This design was run with a modified .lib file in place of the original IHP SG13G2 PDK's. Gate delays, capacitances and power were changed (see the excerpt below), so these are not the results of the original IHP SG13G2. The PDK's .lef, .gds and wire RC files are unchanged.

--- config.mk ---
export PLATFORM = ihp-sg13g2
export DESIGN_NAME = tcs34725_color_sampler
export DESIGN_NICKNAME = d
export VERILOG_FILES = /design/src/rtl/tcs34725_color_sampler.sv
export SDC_FILE = /design/constraint.sdc
export NUM_CORES = 1
export LEC_CHECK = 0
export BUFFER_PORTS_ARGS = -buffer_cell sg13g2_buf_1
export CAP_MARGIN = 20
export CORE_MARGIN = 24
export CORE_UTILIZATION = 55
export DETAILED_ROUTE_END_ITERATION = 16
export GPL_ROUTABILITY_DRIVEN = 0
export HOLD_SLACK_MARGIN = 0.05
export LIB_FILES = /design/modified/sg13g2_stdcell_typ_1p20V_25C.lib
export PLACE_DENSITY = 0.78
export REMOVE_ABC_BUFFERS = 1
export SLEW_MARGIN = 20
export SYNTH_ARGS = -nofsm -noshare
export SYNTH_HDL_FRONTEND = slang
export SYNTH_SLANG_ARGS = --single-unit
--- constraint.sdc ---
create_clock -name clk -period 5.8 [get_ports clk]
set_clock_uncertainty 0.15 [all_clocks]
set_input_delay 0.87 -clock clk [delete_from_list [all_inputs] [get_ports clk]]
set_output_delay 0.87 -clock clk [all_outputs]
set_load 0.005 [all_outputs]
--- src/rtl/tcs34725_color_sampler.sv ---
// Sequencer that reads the four TCS34725 colour channels through i2c_master_read2bytes,
// publishes them together with a one-cycle strobe and classifies the dominant colour.
module tcs34725_color_sampler #(
   parameter logic [6:0]  DEV_ADDR       = 7'h29,
   parameter logic [7:0]  CMD_PREFIX     = 8'hA0,
   parameter bit          SWAP_BYTES     = 1'b1,
   parameter int unsigned SAMPLE_PERIOD  = 5_000_000,
   parameter int unsigned TIMEOUT_CYCLES = 2_000_000,
   parameter logic [15:0] CLEAR_MIN      = 16'd64
) (
   input  logic        clk,
   input  logic        rst,
   input  logic        trigger,
   input  logic        auto_en,
   output logic        m_start,
   output logic [6:0]  m_dev_addr,
   output logic [7:0]  m_reg_addr,
   input  logic [15:0] m_data,
   input  logic        m_busy,
   input  logic        m_done,
   output logic [15:0] clear_o,
   output logic [15:0] red_o,
   output logic [15:0] green_o,
   output logic [15:0] blue_o,
   output logic        sample_valid,
   output logic [1:0]  color_id,
   output logic        busy,
   output logic        timeout_err
);

   localparam int PW = $clog2(SAMPLE_PERIOD + 1);
   localparam int WW = $clog2(TIMEOUT_CYCLES + 1);
   localparam logic [PW-1:0] PERIOD_LAST = PW'(SAMPLE_PERIOD - 1);
   localparam logic [WW-1:0] WD_LAST     = WW'(TIMEOUT_CYCLES - 1);

   typedef enum logic [2:0] {
      S_IDLE, S_ISSUE, S_WAIT_DONE, S_NEXT, S_PUBLISH, S_ABORT
   } state_t;

   state_t          state, next_state;
   logic [1:0]      idx;
   logic [1:0]      issue_idx;
   logic [7:0]      issue_base;
   logic [PW-1:0]   period_cnt;
   logic [WW-1:0]   wd_cnt;
   logic [15:0]     shadow [4];
   logic [15:0]     rx_word;

   // Dominant colour: a strict maximum among R/G/B, and only with enough light on clear.
   function automatic logic [1:0] classify(input logic [15:0] c, input logic [15:0] r,
                                           input logic [15:0] g, input logic [15:0] b);
      logic [1:0] id;
      id = 2'd0;
      if (c >= CLEAR_MIN) begin
         if (r > g && r > b)      id = 2'd1;
         else if (g > r && g > b) id = 2'd2;
         else if (b > r && b > g) id = 2'd3;
      end
      return id;
   endfunction

   assign m_dev_addr = DEV_ADDR;
   assign busy       = (state != S_IDLE);
   assign rx_word    = SWAP_BYTES ? {m_data[7:0], m_data[15:8]} : m_data;

   always_ff @(posedge clk or negedge rst) begin
      if (!rst) state <= S_IDLE;
      else      state <= next_state;
   end

   always_comb begin
      next_state = state;
      issue_idx  = (state == S_IDLE) ? 2'd0 : idx + 2'd1;
      issue_base = 8'h14 + {5'd0, issue_idx, 1'b0};
      case (state)
         S_IDLE:
            if (trigger || (auto_en && period_cnt == PERIOD_LAST)) next_state = S_ISSUE;
         S_ISSUE:
            if (!m_busy) next_state = S_WAIT_DONE;
         // A done arriving on the watchdog's last cycle still wins.
         S_WAIT_DONE:
            if (m_done)                  next_state = S_NEXT;
            else if (wd_cnt == WD_LAST)  next_state = S_ABORT;
         S_NEXT:
            next_state = (idx == 2'd3) ? S_PUBLISH : S_ISSUE;
         S_PUBLISH: next_state = S_IDLE;
         S_ABORT:   next_state = S_IDLE;
         default:   next_state = S_IDLE;
      endcase
   end

   always_ff @(posedge clk or negedge rst) begin
      if (!rst) begin
         m_start      <= 1'b0;
         timeout_err  <= 1'b0;
         sample_valid <= 1'b0;
         m_reg_addr   <= 8'h00;
         idx          <= 2'd0;
         wd_cnt       <= '0;
         clear_o      <= 16'd0;
         red_o        <= 16'd0;
         green_o      <= 16'd0;
         blue_o       <= 16'd0;
         color_id     <= 2'd0;
         for (int i = 0; i < 4; i++) shadow[i] <= 16'd0;
      end else begin
         m_start      <= (state == S_ISSUE) && (next_state == S_WAIT_DONE);
         timeout_err  <= (state == S_WAIT_DONE) && (next_state == S_ABORT);
         sample_valid <= (next_state == S_PUBLISH);

         if (state == S_IDLE && next_state == S_ISSUE)      idx <= 2'd0;
         else if (state == S_NEXT && next_state == S_ISSUE) idx <= idx + 2'd1;

         if (next_state == S_ISSUE && state != S_ISSUE) m_reg_addr <= CMD_PREFIX | issue_base;

         if (state == S_WAIT_DONE) wd_cnt <= wd_cnt + WW'(1);
         else                      wd_cnt <= '0;

         if (state == S_WAIT_DONE && m_done) shadow[idx] <= rx_word;

         // Publish on entry to PUBLISH so the strobe and all four channels line up.
         if (state == S_NEXT && next_state == S_PUBLISH) begin
            clear_o  <= shadow[0];
            red_o    <= shadow[1];
            green_o  <= shadow[2];
            blue_o   <= shadow[3];
            color_id <= classify(shadow[0], shadow[1], shadow[2], shadow[3]);
         end
      end
   end

   // Period timer restarts with each automatic or triggered sample and parks at its limit while busy.
   always_ff @(posedge clk or negedge rst) begin
      if (!rst)                                       period_cnt <= '0;
      else if (!auto_en)                              period_cnt <= '0;
      else if (state == S_IDLE && next_state == S_ISSUE) period_cnt <= '0;
      else if (period_cnt != PERIOD_LAST)             period_cnt <= period_cnt + PW'(1);
   end

endmodule

--- ihp-sg13g2_excerpts/config.mk ---
# Excerpt of ihp-sg13g2/config.mk
# A value set with ?= is a default, which the design's own settings replace.
export DONT_USE_CELLS += \
sg13g2_lgcp_1 \
sg13g2_sighold \
sg13g2_slgcp_1 \
sg13g2_dfrbp_2
export MIN_ROUTING_LAYER    ?= Metal2
export MAX_ROUTING_LAYER    ?= Metal5
--- ihp-sg13g2_excerpts/tech.lef ---
# Excerpt of ihp-sg13g2/lef/sg13g2_tech.lef
LAYER Metal2
  TYPE ROUTING ;
  DIRECTION VERTICAL ;
  PITCH 0.48 ;
  WIDTH 0.20 ;
END Metal2
LAYER Metal3
  TYPE ROUTING ;
  DIRECTION HORIZONTAL ;
  PITCH 0.42 ;
  WIDTH 0.20 ;
END Metal3
LAYER Metal4
  TYPE ROUTING ;
  DIRECTION VERTICAL ;
  PITCH 0.48 ;
  WIDTH 0.20 ;
END Metal4
LAYER Metal5
  TYPE ROUTING ;
  DIRECTION HORIZONTAL ;
  PITCH 0.42 ;
  WIDTH 0.20 ;
END Metal5
# Excerpt of ihp-sg13g2/lef/sg13g2_stdcell.lef
SITE CoreSite
  CLASS CORE ;
  SIZE 0.48 BY 3.78 ;
END CoreSite
--- ihp-sg13g2_excerpts/setRC.tcl ---
# Excerpt of ihp-sg13g2/setRC.tcl
# Resistance in kohm and capacitance in pF, per um of wire. Final timing uses extracted values instead.
set_layer_rc -layer Metal2 -resistance 2.53519E-03 -capacitance 1.69121E-04
set_layer_rc -layer Metal3 -resistance 1.54329E-03 -capacitance 1.82832E-04
set_layer_rc -layer Metal4 -resistance 6.31424E-04 -capacitance 1.66454E-04
set_layer_rc -layer Metal5 -resistance 6.84051E-04 -capacitance 8.57431E-05
set_wire_rc -signal -resistance 2.07259E-03 -capacitance 1.73072E-04
set_wire_rc -clock -resistance 2.48603E-03 -capacitance 1.44812E-04
--- ihp-sg13g2_excerpts/modified/cells.lib ---
/* modified .lib (not the original values) */
/* Excerpt of the modified library that the flow read. It holds, for a selection of cell families,
   the type with the most total area after synthesis (run 1). Some cells of the worst setup path
   after synthesis (run 1) are included. Delay tables are given for some arcs of that path, cut to
   the rows and columns near its slews and loads. Where several tables fit an arc's edges, the
   slowest sets its delay; tables that set no delay on this path are left out. Further tables are
   examples, with their first few index points only. Other cells, attributes and tables are omitted.
   */
/* /design/modified/sg13g2_stdcell_typ_1p20V_25C.lib (modified) */
library (sg13g2_stdcell_typ_1p20V_25C) {
  delay_model : table_lookup;
  capacitive_load_unit (1,pf);
  leakage_power_unit : "1pW";
  time_unit : "1ns";
  voltage_unit : "1V";
  nom_voltage : 1.2;
  power_lut_template (POWER_7x7ds1) {
    variable_1 : input_transition_time;
    variable_2 : total_output_net_capacitance;
  }
  lu_table_template (TIMING_DELAY_7x7ds1) {
    variable_1 : input_net_transition;
    variable_2 : total_output_net_capacitance;
  }
  power_lut_template (passive_POWER_7x1ds1) {
    variable_1 : input_transition_time;
  }
  cell (sg13g2_a21o_1) {
    area : 12.7008;
    pin (X) {
      direction : "output";
      function : "((A1*A2)+B1)";
      timing () {
        related_pin : "A2";
        timing_sense : positive_unate;
        timing_type : combinational;
        when : "!B1";
        cell_fall (TIMING_DELAY_7x7ds1) {
          index_1 ("0.0966, 0.174");
          index_2 ("0.001, 0.0234");
          values ( \
            "0.115988, 0.173309", \
            "0.135127, 0.193659" \
          );
        }
      }
    }
    pin (A1) {
      direction : "input";
      capacitance : 0.00331545;
    }
    pin (A2) {
      direction : "input";
      capacitance : 0.00342495;
    }
    pin (B1) {
      direction : "input";
      capacitance : 0.00321059;
    }
  }
  cell (sg13g2_a21oi_1) {
    area : 9.072;
    cell_leakage_power : 89.2921;
    pin (Y) {
      direction : "output";
      function : "!((A1*A2)+B1)";
    }
    pin (A1) {
      direction : "input";
      capacitance : 0.00367698;
    }
    pin (A2) {
      direction : "input";
      capacitance : 0.00372038;
    }
    pin (B1) {
      direction : "input";
      capacitance : 0.00351151;
    }
  }
  cell (sg13g2_and3_1) {
    area : 12.7008;
    cell_leakage_power : 99.7302;
    pin (X) {
      direction : "output";
      function : "(A*B*C)";
      timing () {
        related_pin : "A";
        timing_sense : positive_unate;
        timing_type : combinational;
        cell_rise (TIMING_DELAY_7x7ds1) {
          index_1 ("0.0186, 0.0966, 0.174");
          index_2 ("0.001, 0.0234, 0.039");
          values ( \
            "0.0899004, 0.165508, 0.209471", \
            "0.1217, 0.197818, 0.242069", \
            "0.144849, 0.222502, 0.266775" \
          );
        }
      }
    }
    pin (A) {
      direction : "input";
      capacitance : 0.00197786;
    }
    pin (B) {
      direction : "input";
      capacitance : 0.00196124;
    }
    pin (C) {
      direction : "input";
      capacitance : 0.00196753;
    }
  }
  cell (sg13g2_buf_1) {
    area : 7.2576;
    cell_leakage_power : 59.5712;
    pin (X) {
      direction : "output";
      function : "A";
      timing () {
        related_pin : "A";
        timing_sense : positive_unate;
        timing_type : combinational;
        cell_rise (TIMING_DELAY_7x7ds1) {
          index_1 ("0.0186, 0.0966, 0.174");
          index_2 ("0.001, 0.0234, 0.039");
          values ( \
            "0.0347906, 0.0807205, 0.111224", \
            "0.058082, 0.10446, 0.135012", \
            "0.0726516, 0.119545, 0.15004" \
          );
        }
      }
      internal_power () {
        related_pin : "A";
        rise_power (POWER_7x7ds1) {
          index_1 ("0.0186, 0.0966, 0.174");
          index_2 ("0.001, 0.0234");
          values ( \
            "0.0034858, 0.0037359", \
            "0.00332026, 0.00352526", \
            "0.00334343, 0.00349382" \
          );
        }
      }
    }
    pin (A) {
      direction : "input";
      capacitance : 0.00183335;
    }
  }
  cell (sg13g2_dfrbpq_1) {
    area : 48.9888;
    cell_leakage_power : 566.673;
    pin (Q) {
      direction : "output";
      function : "IQ";
      timing () {
        related_pin : "CLK";
        timing_sense : non_unate;
        timing_type : rising_edge;
        cell_rise (TIMING_DELAY_7x7ds1) {
          index_1 ("0.0186, 0.0966");
          index_2 ("0.001, 0.0234, 0.039");
          values ( \
            "0.165691, 0.234849, 0.280764", \
            "0.205516, 0.275284, 0.321322" \
          );
        }
      }
    }
    pin (CLK) {
      direction : "input";
      capacitance : 0.00279738;
      internal_power () {
        rise_power (passive_POWER_7x1ds1) {
          index_1 ("0.0186, 0.0966, 0.174");
          values ( \
            "0.00817463, 0.00788877, 0.00790831" \
          );
        }
      }
    }
    pin (D) {
      direction : "input";
      capacitance : 0.00143382;
    }
    pin (RESET_B) {
      direction : "input";
      capacitance : 0.00513753;
    }
    ff (IQ,IQN) {
      clear : "RESET_B'";
      clocked_on : "CLK";
      next_state : "D";
    }
  }
  cell (sg13g2_inv_1) {
    area : 5.4432;
    cell_leakage_power : 35.2818;
    pin (Y) {
      direction : "output";
      function : "!(A)";
      timing () {
        related_pin : "A";
        timing_sense : negative_unate;
        timing_type : combinational;
        cell_rise (TIMING_DELAY_7x7ds1) {
          index_1 ("0.0186, 0.0966, 0.174");
          index_2 ("0.001, 0.0234, 0.039");
          values ( \
            "0.0166574, 0.0687665, 0.103791", \
            "0.0322651, 0.103177, 0.139597", \
            "0.040062, 0.130434, 0.171102" \
          );
        }
      }
    }
    pin (A) {
      direction : "input";
      capacitance : 0.00349829;
    }
  }
  cell (sg13g2_mux2_1) {
    area : 18.144;
    cell_leakage_power : 167.511;
    pin (X) {
      direction : "output";
      function : "(!S*A0)+(S*A1)";
      timing () {
        related_pin : "A0";
        timing_sense : positive_unate;
        timing_type : combinational;
        cell_rise (TIMING_DELAY_7x7ds1) {
          index_1 ("0.0186, 0.0966");
          index_2 ("0.001, 0.0234");
          values ( \
            "0.0816506, 0.154637", \
            "0.118354, 0.191684" \
          );
        }
      }
      internal_power () {
        related_pin : "S";
        rise_power (POWER_7x7ds1) {
          index_1 ("0.0186, 0.0966");
          index_2 ("0.001, 0.0234, 0.039");
          values ( \
            "0.00635374, 0.00662016, 0.00663941", \
            "0.0062898, 0.00654271, 0.00658359" \
          );
        }
      }
    }
    pin (A0) {
      direction : "input";
      capacitance : 0.00294738;
    }
    pin (A1) {
      direction : "input";
      capacitance : 0.00305769;
    }
    pin (S) {
      direction : "input";
      capacitance : 0.00535333;
    }
  }
  cell (sg13g2_nand2_1) {
    area : 7.2576;
    cell_leakage_power : 51.9972;
    pin (Y) {
      direction : "output";
      function : "!(A*B)";
    }
    pin (A) {
      direction : "input";
      capacitance : 0.00303023;
    }
    pin (B) {
      direction : "input";
      capacitance : 0.00312703;
    }
  }
  cell (sg13g2_nand2b_1) {
    area : 9.072;
    pin (Y) {
      direction : "output";
      function : "!(!A_N*B)";
      timing () {
        related_pin : "B";
        timing_sense : negative_unate;
        timing_type : combinational;
        cell_fall (TIMING_DELAY_7x7ds1) {
          index_1 ("0.0186, 0.0966, 0.174");
          index_2 ("0.001, 0.0234, 0.039");
          values ( \
            "0.042398, 0.148407, 0.220037", \
            "0.0685094, 0.188122, 0.260789", \
            "0.084477, 0.222691, 0.298978" \
          );
        }
      }
    }
    pin (A_N) {
      direction : "input";
      capacitance : 0.00235429;
    }
    pin (B) {
      direction : "input";
      capacitance : 0.00317664;
    }
  }
  cell (sg13g2_nor2_1) {
    area : 7.2576;
    cell_leakage_power : 57.2172;
    pin (Y) {
      direction : "output";
      function : "!(A+B)";
    }
    pin (A) {
      direction : "input";
      capacitance : 0.00367922;
    }
    pin (B) {
      direction : "input";
      capacitance : 0.00353206;
    }
  }
  cell (sg13g2_nor4_1) {
    area : 10.8864;
    pin (Y) {
      direction : "output";
      function : "!(A+B+C+D)";
      timing () {
        related_pin : "B";
        timing_sense : negative_unate;
        timing_type : combinational;
        cell_rise (TIMING_DELAY_7x7ds1) {
          index_1 ("0.0186, 0.0966");
          index_2 ("0.001, 0.0234, 0.039");
          values ( \
            "0.098766, 0.336256, 0.499342", \
            "0.121071, 0.359655, 0.523274" \
          );
        }
      }
    }
    pin (A) {
      direction : "input";
      capacitance : 0.00361397;
    }
    pin (B) {
      direction : "input";
      capacitance : 0.00363363;
    }
    pin (C) {
      direction : "input";
      capacitance : 0.00359652;
    }
    pin (D) {
      direction : "input";
      capacitance : 0.00342743;
    }
  }
  cell (sg13g2_o21ai_1) {
    area : 9.072;
    cell_leakage_power : 107.644;
    pin (Y) {
      direction : "output";
      function : "!((A1+A2)*B1)";
      timing () {
        related_pin : "A1";
        timing_sense : negative_unate;
        timing_type : combinational;
        cell_rise (TIMING_DELAY_7x7ds1) {
          index_1 ("0.0186, 0.0966, 0.174");
          index_2 ("0.001, 0.0234, 0.039");
          values ( \
            "0.0387681, 0.129704, 0.191971", \
            "0.055302, 0.148499, 0.21093", \
            "0.0660527, 0.164584, 0.227243" \
          );
        }
      }
    }
    pin (A1) {
      direction : "input";
      capacitance : 0.00407958;
    }
    pin (A2) {
      direction : "input";
      capacitance : 0.00404213;
    }
    pin (B1) {
      direction : "input";
      capacitance : 0.00388365;
    }
  }
  cell (sg13g2_or2_1) {
    area : 9.072;
    cell_leakage_power : 65.4901;
    pin (X) {
      direction : "output";
      function : "(A+B)";
      timing () {
        related_pin : "A";
        timing_sense : positive_unate;
        timing_type : combinational;
        cell_rise (TIMING_DELAY_7x7ds1) {
          index_1 ("0.0186, 0.0966");
          index_2 ("0.001, 0.0234");
          values ( \
            "0.0326927, 0.0709578", \
            "0.0542476, 0.0928162" \
          );
        }
      }
    }
    pin (A) {
      direction : "input";
      capacitance : 0.00291312;
    }
    pin (B) {
      direction : "input";
      capacitance : 0.0027106;
    }
  }
  cell (sg13g2_tiehi) {
    area : 7.2576;
    cell_leakage_power : 34.259;
    pin (L_HI) {
      direction : "output";
      function : "1";
    }
  }
  cell (sg13g2_xor2_1) {
    area : 14.5152;
    cell_leakage_power : 166.335;
    pin (X) {
      direction : "output";
      function : "(A^B)";
      timing () {
        related_pin : "A";
        timing_sense : non_unate;
        timing_type : combinational;
        cell_rise (TIMING_DELAY_7x7ds1) {
          index_1 ("0.0186, 0.0966, 0.174");
          index_2 ("0.001, 0.0234, 0.039");
          values ( \
            "0.0487427, 0.158254, 0.233257", \
            "0.0724919, 0.185727, 0.260974", \
            "0.0870255, 0.208853, 0.284731" \
          );
        }
      }
    }
    pin (A) {
      direction : "input";
      capacitance : 0.00453876;
    }
    pin (B) {
      direction : "input";
      capacitance : 0.00405713;
    }
  }
}
# results with the modified .lib
Use of the excerpt's cells after synthesis (run 1)
instances and area
  cell                           number  total area (um^2)
  dfrbpq_1                       186     9111.9
  mux2_1                         104     1887.0
  buf_1                          84      609.6
  xor2_1                         39      566.1
  o21ai_1                        56      508.0
  nand2_1                        64      464.5
  nor2_1                         59      428.2
  nand2b_1                       37      335.7
  inv_1                          42      228.6
  nor4_1                         14      152.4
  a21oi_1                        13      117.9
  a21o_1                         6       76.2
  or2_1                          5       45.4
  and3_1                         3       38.1
  tiehi                          1       7.3
  types not in the excerpt (17)  131     1500.1
  all cells                      844     16077.0

Worst setup path after synthesis (run 1), arc by arc
OpenSTA, ideal clock, no wires.

start of the path
  kind = input-to-reg
  arrival at the input port = 0.8700 ns

arc by arc
  cell      timing arc  edges         input slew (ns)  fanout  output load (pF)  cell delay (ns)  arrival at the output (ns)
  nand2b_1  B -> Y      rise -> fall  0.0000           1       0.0036            0.0483           0.9183
  nor4_1    B -> Y      fall -> rise  0.0422           1       0.0033            0.1295           1.0478
  nand4_1   B -> Y      rise -> fall  0.1063           2       0.0057            0.1549           1.2028
  a21o_1    A2 -> X     fall -> fall  0.1205           1       0.0018            0.1240           1.3267
  buf_1     A -> X      fall -> fall  0.0222           7       0.0218            0.0738           1.4005
  nand2_1   B -> Y      fall -> rise  0.0525           1       0.0019            0.0453           1.4458
  buf_1     A -> X      rise -> rise  0.0315           10      0.0379            0.1131           1.5589
  buf_1     A -> X      rise -> rise  0.1136           10      0.0376            0.1356           1.6945
  nor2_1    A -> Y      rise -> fall  0.1129           1       0.0014            0.0500           1.7444

at the end point
  arrival time = 1.7444 ns
  data required time = 5.5213 ns
  path slack = 3.7769 ns

# results with the modified .lib
==> impl_metrics.toml, run 1 <==
[outcome]
status = "complete, but fails checks"
violations = "fanout limit"

[synth]
synthDistinctLibCells = 32
yosys_warnings = 1
ys_seq_elements = 186
syn_inst = 844
synth_seq_area_share_pct = 56.68
synth_area_leaders = "dfrbpq_1 (57%), mux2_1 (12%), buf_1 (3.8%), xor2_1 (3.5%), o21ai_1 (3.2%)"
avgSynthCellArea_um2 = 19.05
synth_ff_type = "dfrbpq_1"
yosys.area.top_type = "dfrbpq_1"
netlist_area_mm2 = 0.01608
synth_top_area_share_pct = 56.68

[critical_path]
worstSetupPathType = "register to register"
critical_path.max_fanout = 6
timing.critical_path.required_ns = 5.75
crit_path_start_kind = "register"
cp-end-kind = "register"
cp.arrival_ns = 2.15

[grt]
antenna_found_initial = 0
first_global_vias = 6437
grt_use_total_pct = 7.839
grt_max_degree = 17
grt_first_pass_wirelength_um = 43760
overflow = 0

[sta]
post-route-period-util_pct = 37.98
relSlewSlack_pct = 80.51
finalHoldViolCount = 0
layout_min_cycle_time_ns = 2.203
maxSlewViolCount = 0
max_freq_mhz = 454.0
tightest_slew_ns = 0.4887
setup_violations = 0
rsz0062_at_grt = "no"
setup_tns_ns = 0
setup_ws_ns = 3.597
drv_fanout = 1

[routing]
vias_per_cell = 6.189
wl_per_cell_um = 28.61
postRouteAntennaNets = 0
dr.pass1.iters = 5
drtIter0Drc = 259
routed_wl_um = 27900
vias = 6034
drcViolationCount = 0

[worst_hold_path]
hold_path.class = "register to register"

[flow_run]
max_cap_violations = 0

[clock_tree]
cts_made_buffers = 49
clockBufferDepth = 3
clk_pin_slew_worst_paths_ns = 0.02
root_buffer = "buf_8"
clock_sinks = 186
clkLatencyLatePin_ns = 0.23
ctsHtreeMaxLevel = 5
cts_tree = "done"
postCtsSetupRepairBufs = 0
hold_buffers = 0
post_cts_resized = 0

[place]
io_buffers = 97
place_ws_ns = 3.502
dp_hpwl_um = 21410

[final_layout]
layout-drive-gt1-share_pct = 5.949
diodes = 0
design.final.nets = 993
syn2layout_area_growth_pct = 13.22

[floorplanning]
taps = 0
io_pins = 107
chipHeight_um = 219.0
coreArea_mm2 = 0.02842
num_rows = 44
die_area_mm2 = 0.04795
start_util_pct = 56.57
die_width_um = 219.0

[power]
ir_worst_vdd_uv = 4017
p_leak_nw = 500.1
power_density_mw_per_mm2 = 199.1
==> synth_stat cells (11+ instances only) <==
master and count:
mux2_1 104, nor4_1 14, nand3_1 20, nand2b_1 37, o21ai_1 56, nor3_1 11, buf_1 84, a21oi_1 13
nor2_1 59, xor2_1 39, nor2b_1 16, xnor2_1 28, inv_1 42, dfrbpq_1 186, nand4_1 21, nand2_1 64
==> sequential cells by signal, indices dropped and copies added, names as in the netlist, 4 cells and up <==
register,flops
shadow,64
period_cnt,23
wd_cnt,21
blue_o,16
clear_o,16
green_o,16
red_o,16
m_reg_addr,4
==> per-layer routing <==
metal	global-route usage (%)	wire length, um
Metal2	19.46	14950
Metal3	12.32	12110
Metal4	0.3854	828
Metal5	0	8
==> final cells by class <==
| type | count | area [um^2] |
|---|---|---|
| Clock buffer | 55 | 1591 |
| Timing Repair Buffer | 155 | 1125 |
| Fill cell | 1351 | 10220 |
| Multi-Input combinational cell | 528 | 6080 |
| Tie cell | 9 | 65.32 |
| Inverter | 42 | 228.6 |
| Sequential cell | 186 | 9112 |
==> where the power goes <==
group | internal [W] | switching, W | total, W
Clock | 0.000520 | 0.000359 | 0.000879
Combinational | 0.000340 | 0.000430 | 0.000770
Sequential | 0.00170 | 0.000274 | 0.00197
Total | 0.00256 | 0.00106 | 0.00362
==> placed cells by master, fill, tap and decap left out, drive strengths merged <==
| master | Yosys | routed |
|---|---|---|
| a21o | 6 | 6 |
| xnor2 | 28 | 28 |
| and4 | 1 | 1 |
| nor2b | 16 | 16 |
| and2 | 4 | 4 |
| a221oi | 7 | 7 |
| nand3b | 5 | 5 |
| inv | 42 | 42 |
| a21oi | 13 | 13 |
| nor2 | 60 | 60 |
| xor2 | 39 | 39 |
| o21ai | 56 | 56 |
| nand2b | 37 | 37 |
| nor4 | 15 | 15 |
| dfrbpq | 186 | 186 |
| or3 | 2 | 2 |
| tiehi | 1 | 3 |
| nand4 | 21 | 21 |
| and3 | 3 | 3 |
| nand2 | 64 | 64 |
| tielo | 1 | 6 |
| mux2 | 104 | 104 |
| nand3 | 20 | 20 |
| or2 | 5 | 5 |
| buf | 86 | 210 |
| a22oi | 10 | 10 |
| nor3 | 12 | 12 |
==> worst max-delay path, stage by stage, from the launching register on <==
cell and delay (ns):
dfrbpq_1 0.23, and4_1 0.22, nand4_1 0.26, nor4_2 0.24, nand4_1 0.34, nor3_2 0.24, nand4_1 0.23, xor2_1 0.13
nor2_2 0.05
==> stage by stage <==
| stage | instance area, um^2 | total power [W] | util, % | hold WS (ns) | instances |
|---|---|---|---|---|---|
| finish | 18200 | 0.003623 | 64.04 | 0.1552 | 975 |
| detailed placement | 16610 | 0.002754 | 58.45 | 0.1529 | 920 |
| floorplan | 15490 | 0.002432 | - | 0.1284 | 765 |
| global placement | 16610 | 0.002726 | 58.45 | 0.1446 | 920 |
| CTS | 18200 | 0.003650 | 64.04 | 0.1586 | 975 |
| global route | 18200 | 0.003830 | 64.04 | 0.1825 | 975 |
==> path summary, 6_finish.rpt <==
| check | startpoint | to | slack [ns] | cells past startpoint |
|---|---|---|---|---|
| worst min-delay path | wd_cnt[0] | wd_cnt[0] | 0.16 | 1 |
| min in group asynchronous | rst | green_o[14] | 0.74 | 1 |
| worst min register to register | wd_cnt[0] | wd_cnt[0] | 0.16 | 1 |
| worst max register to register | period_cnt[0] | period_cnt[22] | 3.60 | 8 |
| worst max-delay path | period_cnt[0] | period_cnt[22] | 3.60 | 8 |
| max in group asynchronous | rst | state[1] | 3.92 | 7 |
==> cell families (layout without fill, tap and decap cells) <==
logic type,Yosys count,after routing,share of synthesized area (%)
simple gates,265,265,14.36
flops,186,186,56.68
buf+inv,128,252,5.417
mux,104,104,11.74
compound gates,92,92,5.674
xor+xnor,67,67,6.049
other cells,2,9,0.09029
Note: power is estimated with default switching activity, not from simulation.
==> inputs of run 2 (changes only) <==
==> constraint.sdc (replaced) <==
create_clock -name clk -period 2.1 [get_ports clk]
set_clock_uncertainty 0.15 [all_clocks]
set_input_delay 0.315 -clock clk [delete_from_list [all_inputs] [get_ports clk]]
set_output_delay 0.315 -clock clk [all_outputs]
set_load 0.005 [all_outputs]
# results with the modified .lib
==> run 2 against run 1 <==
Against the previous run: the flow still finishes with violations (fanout limit); global-route usage about the same; sequential power rose to 2.7 times the previous value; register-to-register slack worse by 3.3 ns; die area unchanged; critical path type unchanged.
==> impl_metrics.toml, run 2 (same netlist as run 1, synthesis figures left out) <==
[routing]
vias = 6042
postRouteAntennaNets = 0
metal3WireLength_um = 12090
drtIter0Drc = 283
drcViolationCount = 0
wl_per_cell_um = 28.29
routed-wl-metal4_um = 627
vias_per_cell = 6.103
dr.pass1.iters = 4
routed_wl_um = 28010
wl_metal2_um = 15290

[critical_path]
cp_top_family = "simple AND/OR/NAND/NOR gates"
crit_path_start_kind = "register"
cp.arrival_ns = 1.75
reg2reg_from = "period_cnt[0]"
worstPathCellList = "and4_1, nand4_1, buf_1, nor4_2, nand4_1, buf_1, nor3_2, buf_1, nand3_1, xor2_1, nor2_1"
r2r_slack_ns = 0.30
timing.critical_path.required_ns = 2.04
critPathBufInv = 3
r2r-end = "period_cnt[21]"
cp_common_cell = "buf_1"
cp-end-kind = "register"
worstSetupPathType = "register to register"
critical_path.max_fanout = 5
path_depth = 11
ff2ff_path_depth = 11
slowest_stage = "dfrbpq_1"
critPathCapture = "period_cnt[21]"
slowest_delay_ns = 0.23
crit_start = "period_cnt[0]"

[place]
dpl-instance-area_mm2 = 0.01672
dp_hpwl_um = 21560
dp.cells = 935
io_buffers = 97

[sta]
post-route-period-util_pct = 85.94
tightest_slew_ns = 0.2643
max_freq_mhz = 554.1
rsz0062_at_grt = "no"
finalHoldViolCount = 0
relSlewSlack_pct = 89.46
maxSlewViolCount = 0
drv_fanout = 1
layout_min_cycle_time_ns = 1.805
setup_violations = 0

[final_layout]
design.final.nets = 1008
reg_top3 = "shadow (64), period_cnt (23), wd_cnt (21)"
largest_reg_flops = 64
top_register = "shadow"
regArea_mm2 = 0.009112
multiInputGateArea_mm2 = 0.006080
final_cells = 990
final_common_cell = "dfrbpq_1"
mostFrequentLayoutCells = "dfrbpq_1 (186), buf_1 (169), mux2_1 (104)"
layout-drive-gt1-share_pct = 5.960
fillerInstances = 1328
final_cell_area_mm2 = 0.01831
diodes = 0
syn2layout_area_growth_pct = 13.90

[floorplanning]
io_pins = 107
coreArea_mm2 = 0.02842
die_width_um = 219.0
die_area_mm2 = 0.04795
num_rows = 44
taps = 0
chipHeight_um = 219.0
start_util_pct = 56.57

[clock_tree]
post_cts_resized = 0
ctsHtreeMaxLevel = 5
clk_pin_slew_worst_paths_ns = 0.02
cts_tree = "done"
clkLatencyLatePin_ns = 0.23
hold_buffers = 0
clock_sinks = 186
cts_made_buffers = 49
clockBufferDepth = 3
postCtsSetupRepairBufs = 0
root_buffer = "buf_8"

[power]
p_total_w = 0.01003
power_density_mw_per_mm2 = 547.6
ir_worst_vdd_uv = 15650
p_leak_nw = 498.2

[outcome]
violations = "fanout limit"
status = "complete, but fails checks"

[grt]
grt_first_pass_wirelength_um = 43390
overflow = 0
grt_use_total_pct = 7.823
antenna_found_initial = 0
first_global_vias = 6397
grt_max_degree = 17

[flow_run]
max_cap_violations = 0

[worst_hold_path]
hold_path.class = "primary input to register"
hold_depth = 3
-- run 2: changes by cell type in the layout (fill, tap and decap cells not counted) --
cell	delta
buf_1	+14
buf_2	+1
-- run 2: area by class of cell --
cell class,instances,area share [%]
Clock buffer,55,8.689
Inverter,42,1.248
Multi-Input combinational cell,528,33.20
Sequential cell,186,49.76
Tie cell,9,0.3567
Timing Repair Buffer,170,6.747
-- run 2: through the flow --
step                hold WS [ns]  setup TNS (ns)  setup WS, ns  util [%]
finish                   0.09546               0        0.2953     64.43
global route             0.07473               0        0.1554     64.43
floorplan                 0.1284          -69.38        -1.305         -
detailed placement        0.1554               0        0.3209     58.84
CTS                      0.08049               0        0.3070     64.43
global placement          0.1396               0        0.3734     58.84
-- run 2: worst min-delay path by stage --
stage / endpoint / slack [ns] / startpoint
2_1_floorplan: wd_cnt[0] / 0.13 / wd_cnt[0]
3_3_place_gp: wd_cnt[0] / 0.14 / wd_cnt[0]
3_5_place_dp: m_reg_addr[1] / 0.16 / m_reg_addr[1]
4_1_cts: shadow[31] / 0.08 / m_data[7]
5_1_grt: shadow[13] / 0.07 / m_data[5]
6_report: shadow[43] / 0.1 / m_data[3]
-- run 2: where the power goes --
part / switching (W) / internal (W)
Combinational: 0.00121 / 0.000944
Sequential: 0.000713 / 0.00470
Clock: 0.00103 / 0.00144
Total: 0.00295 / 0.00707
-- run 2: routing by layer --
| layer | vias up | part of all wire, % | global-route usage, % |
|---|---|---|---|
| Metal1 | 3246 | - | - |
| Metal2 | 2699 | 55 | 19.77 |
| Metal3 | 97 | 43 | 12.23 |
| Metal4 | 0 | 2.2 | 0.1101 |
| Metal5 | - | 0 | 0 |
-- run 2: tightest hold or removal path, stage by stage --
cell	delay, ns
buf_1	0.06
nand2_1	0.05
o21ai_1	0.02
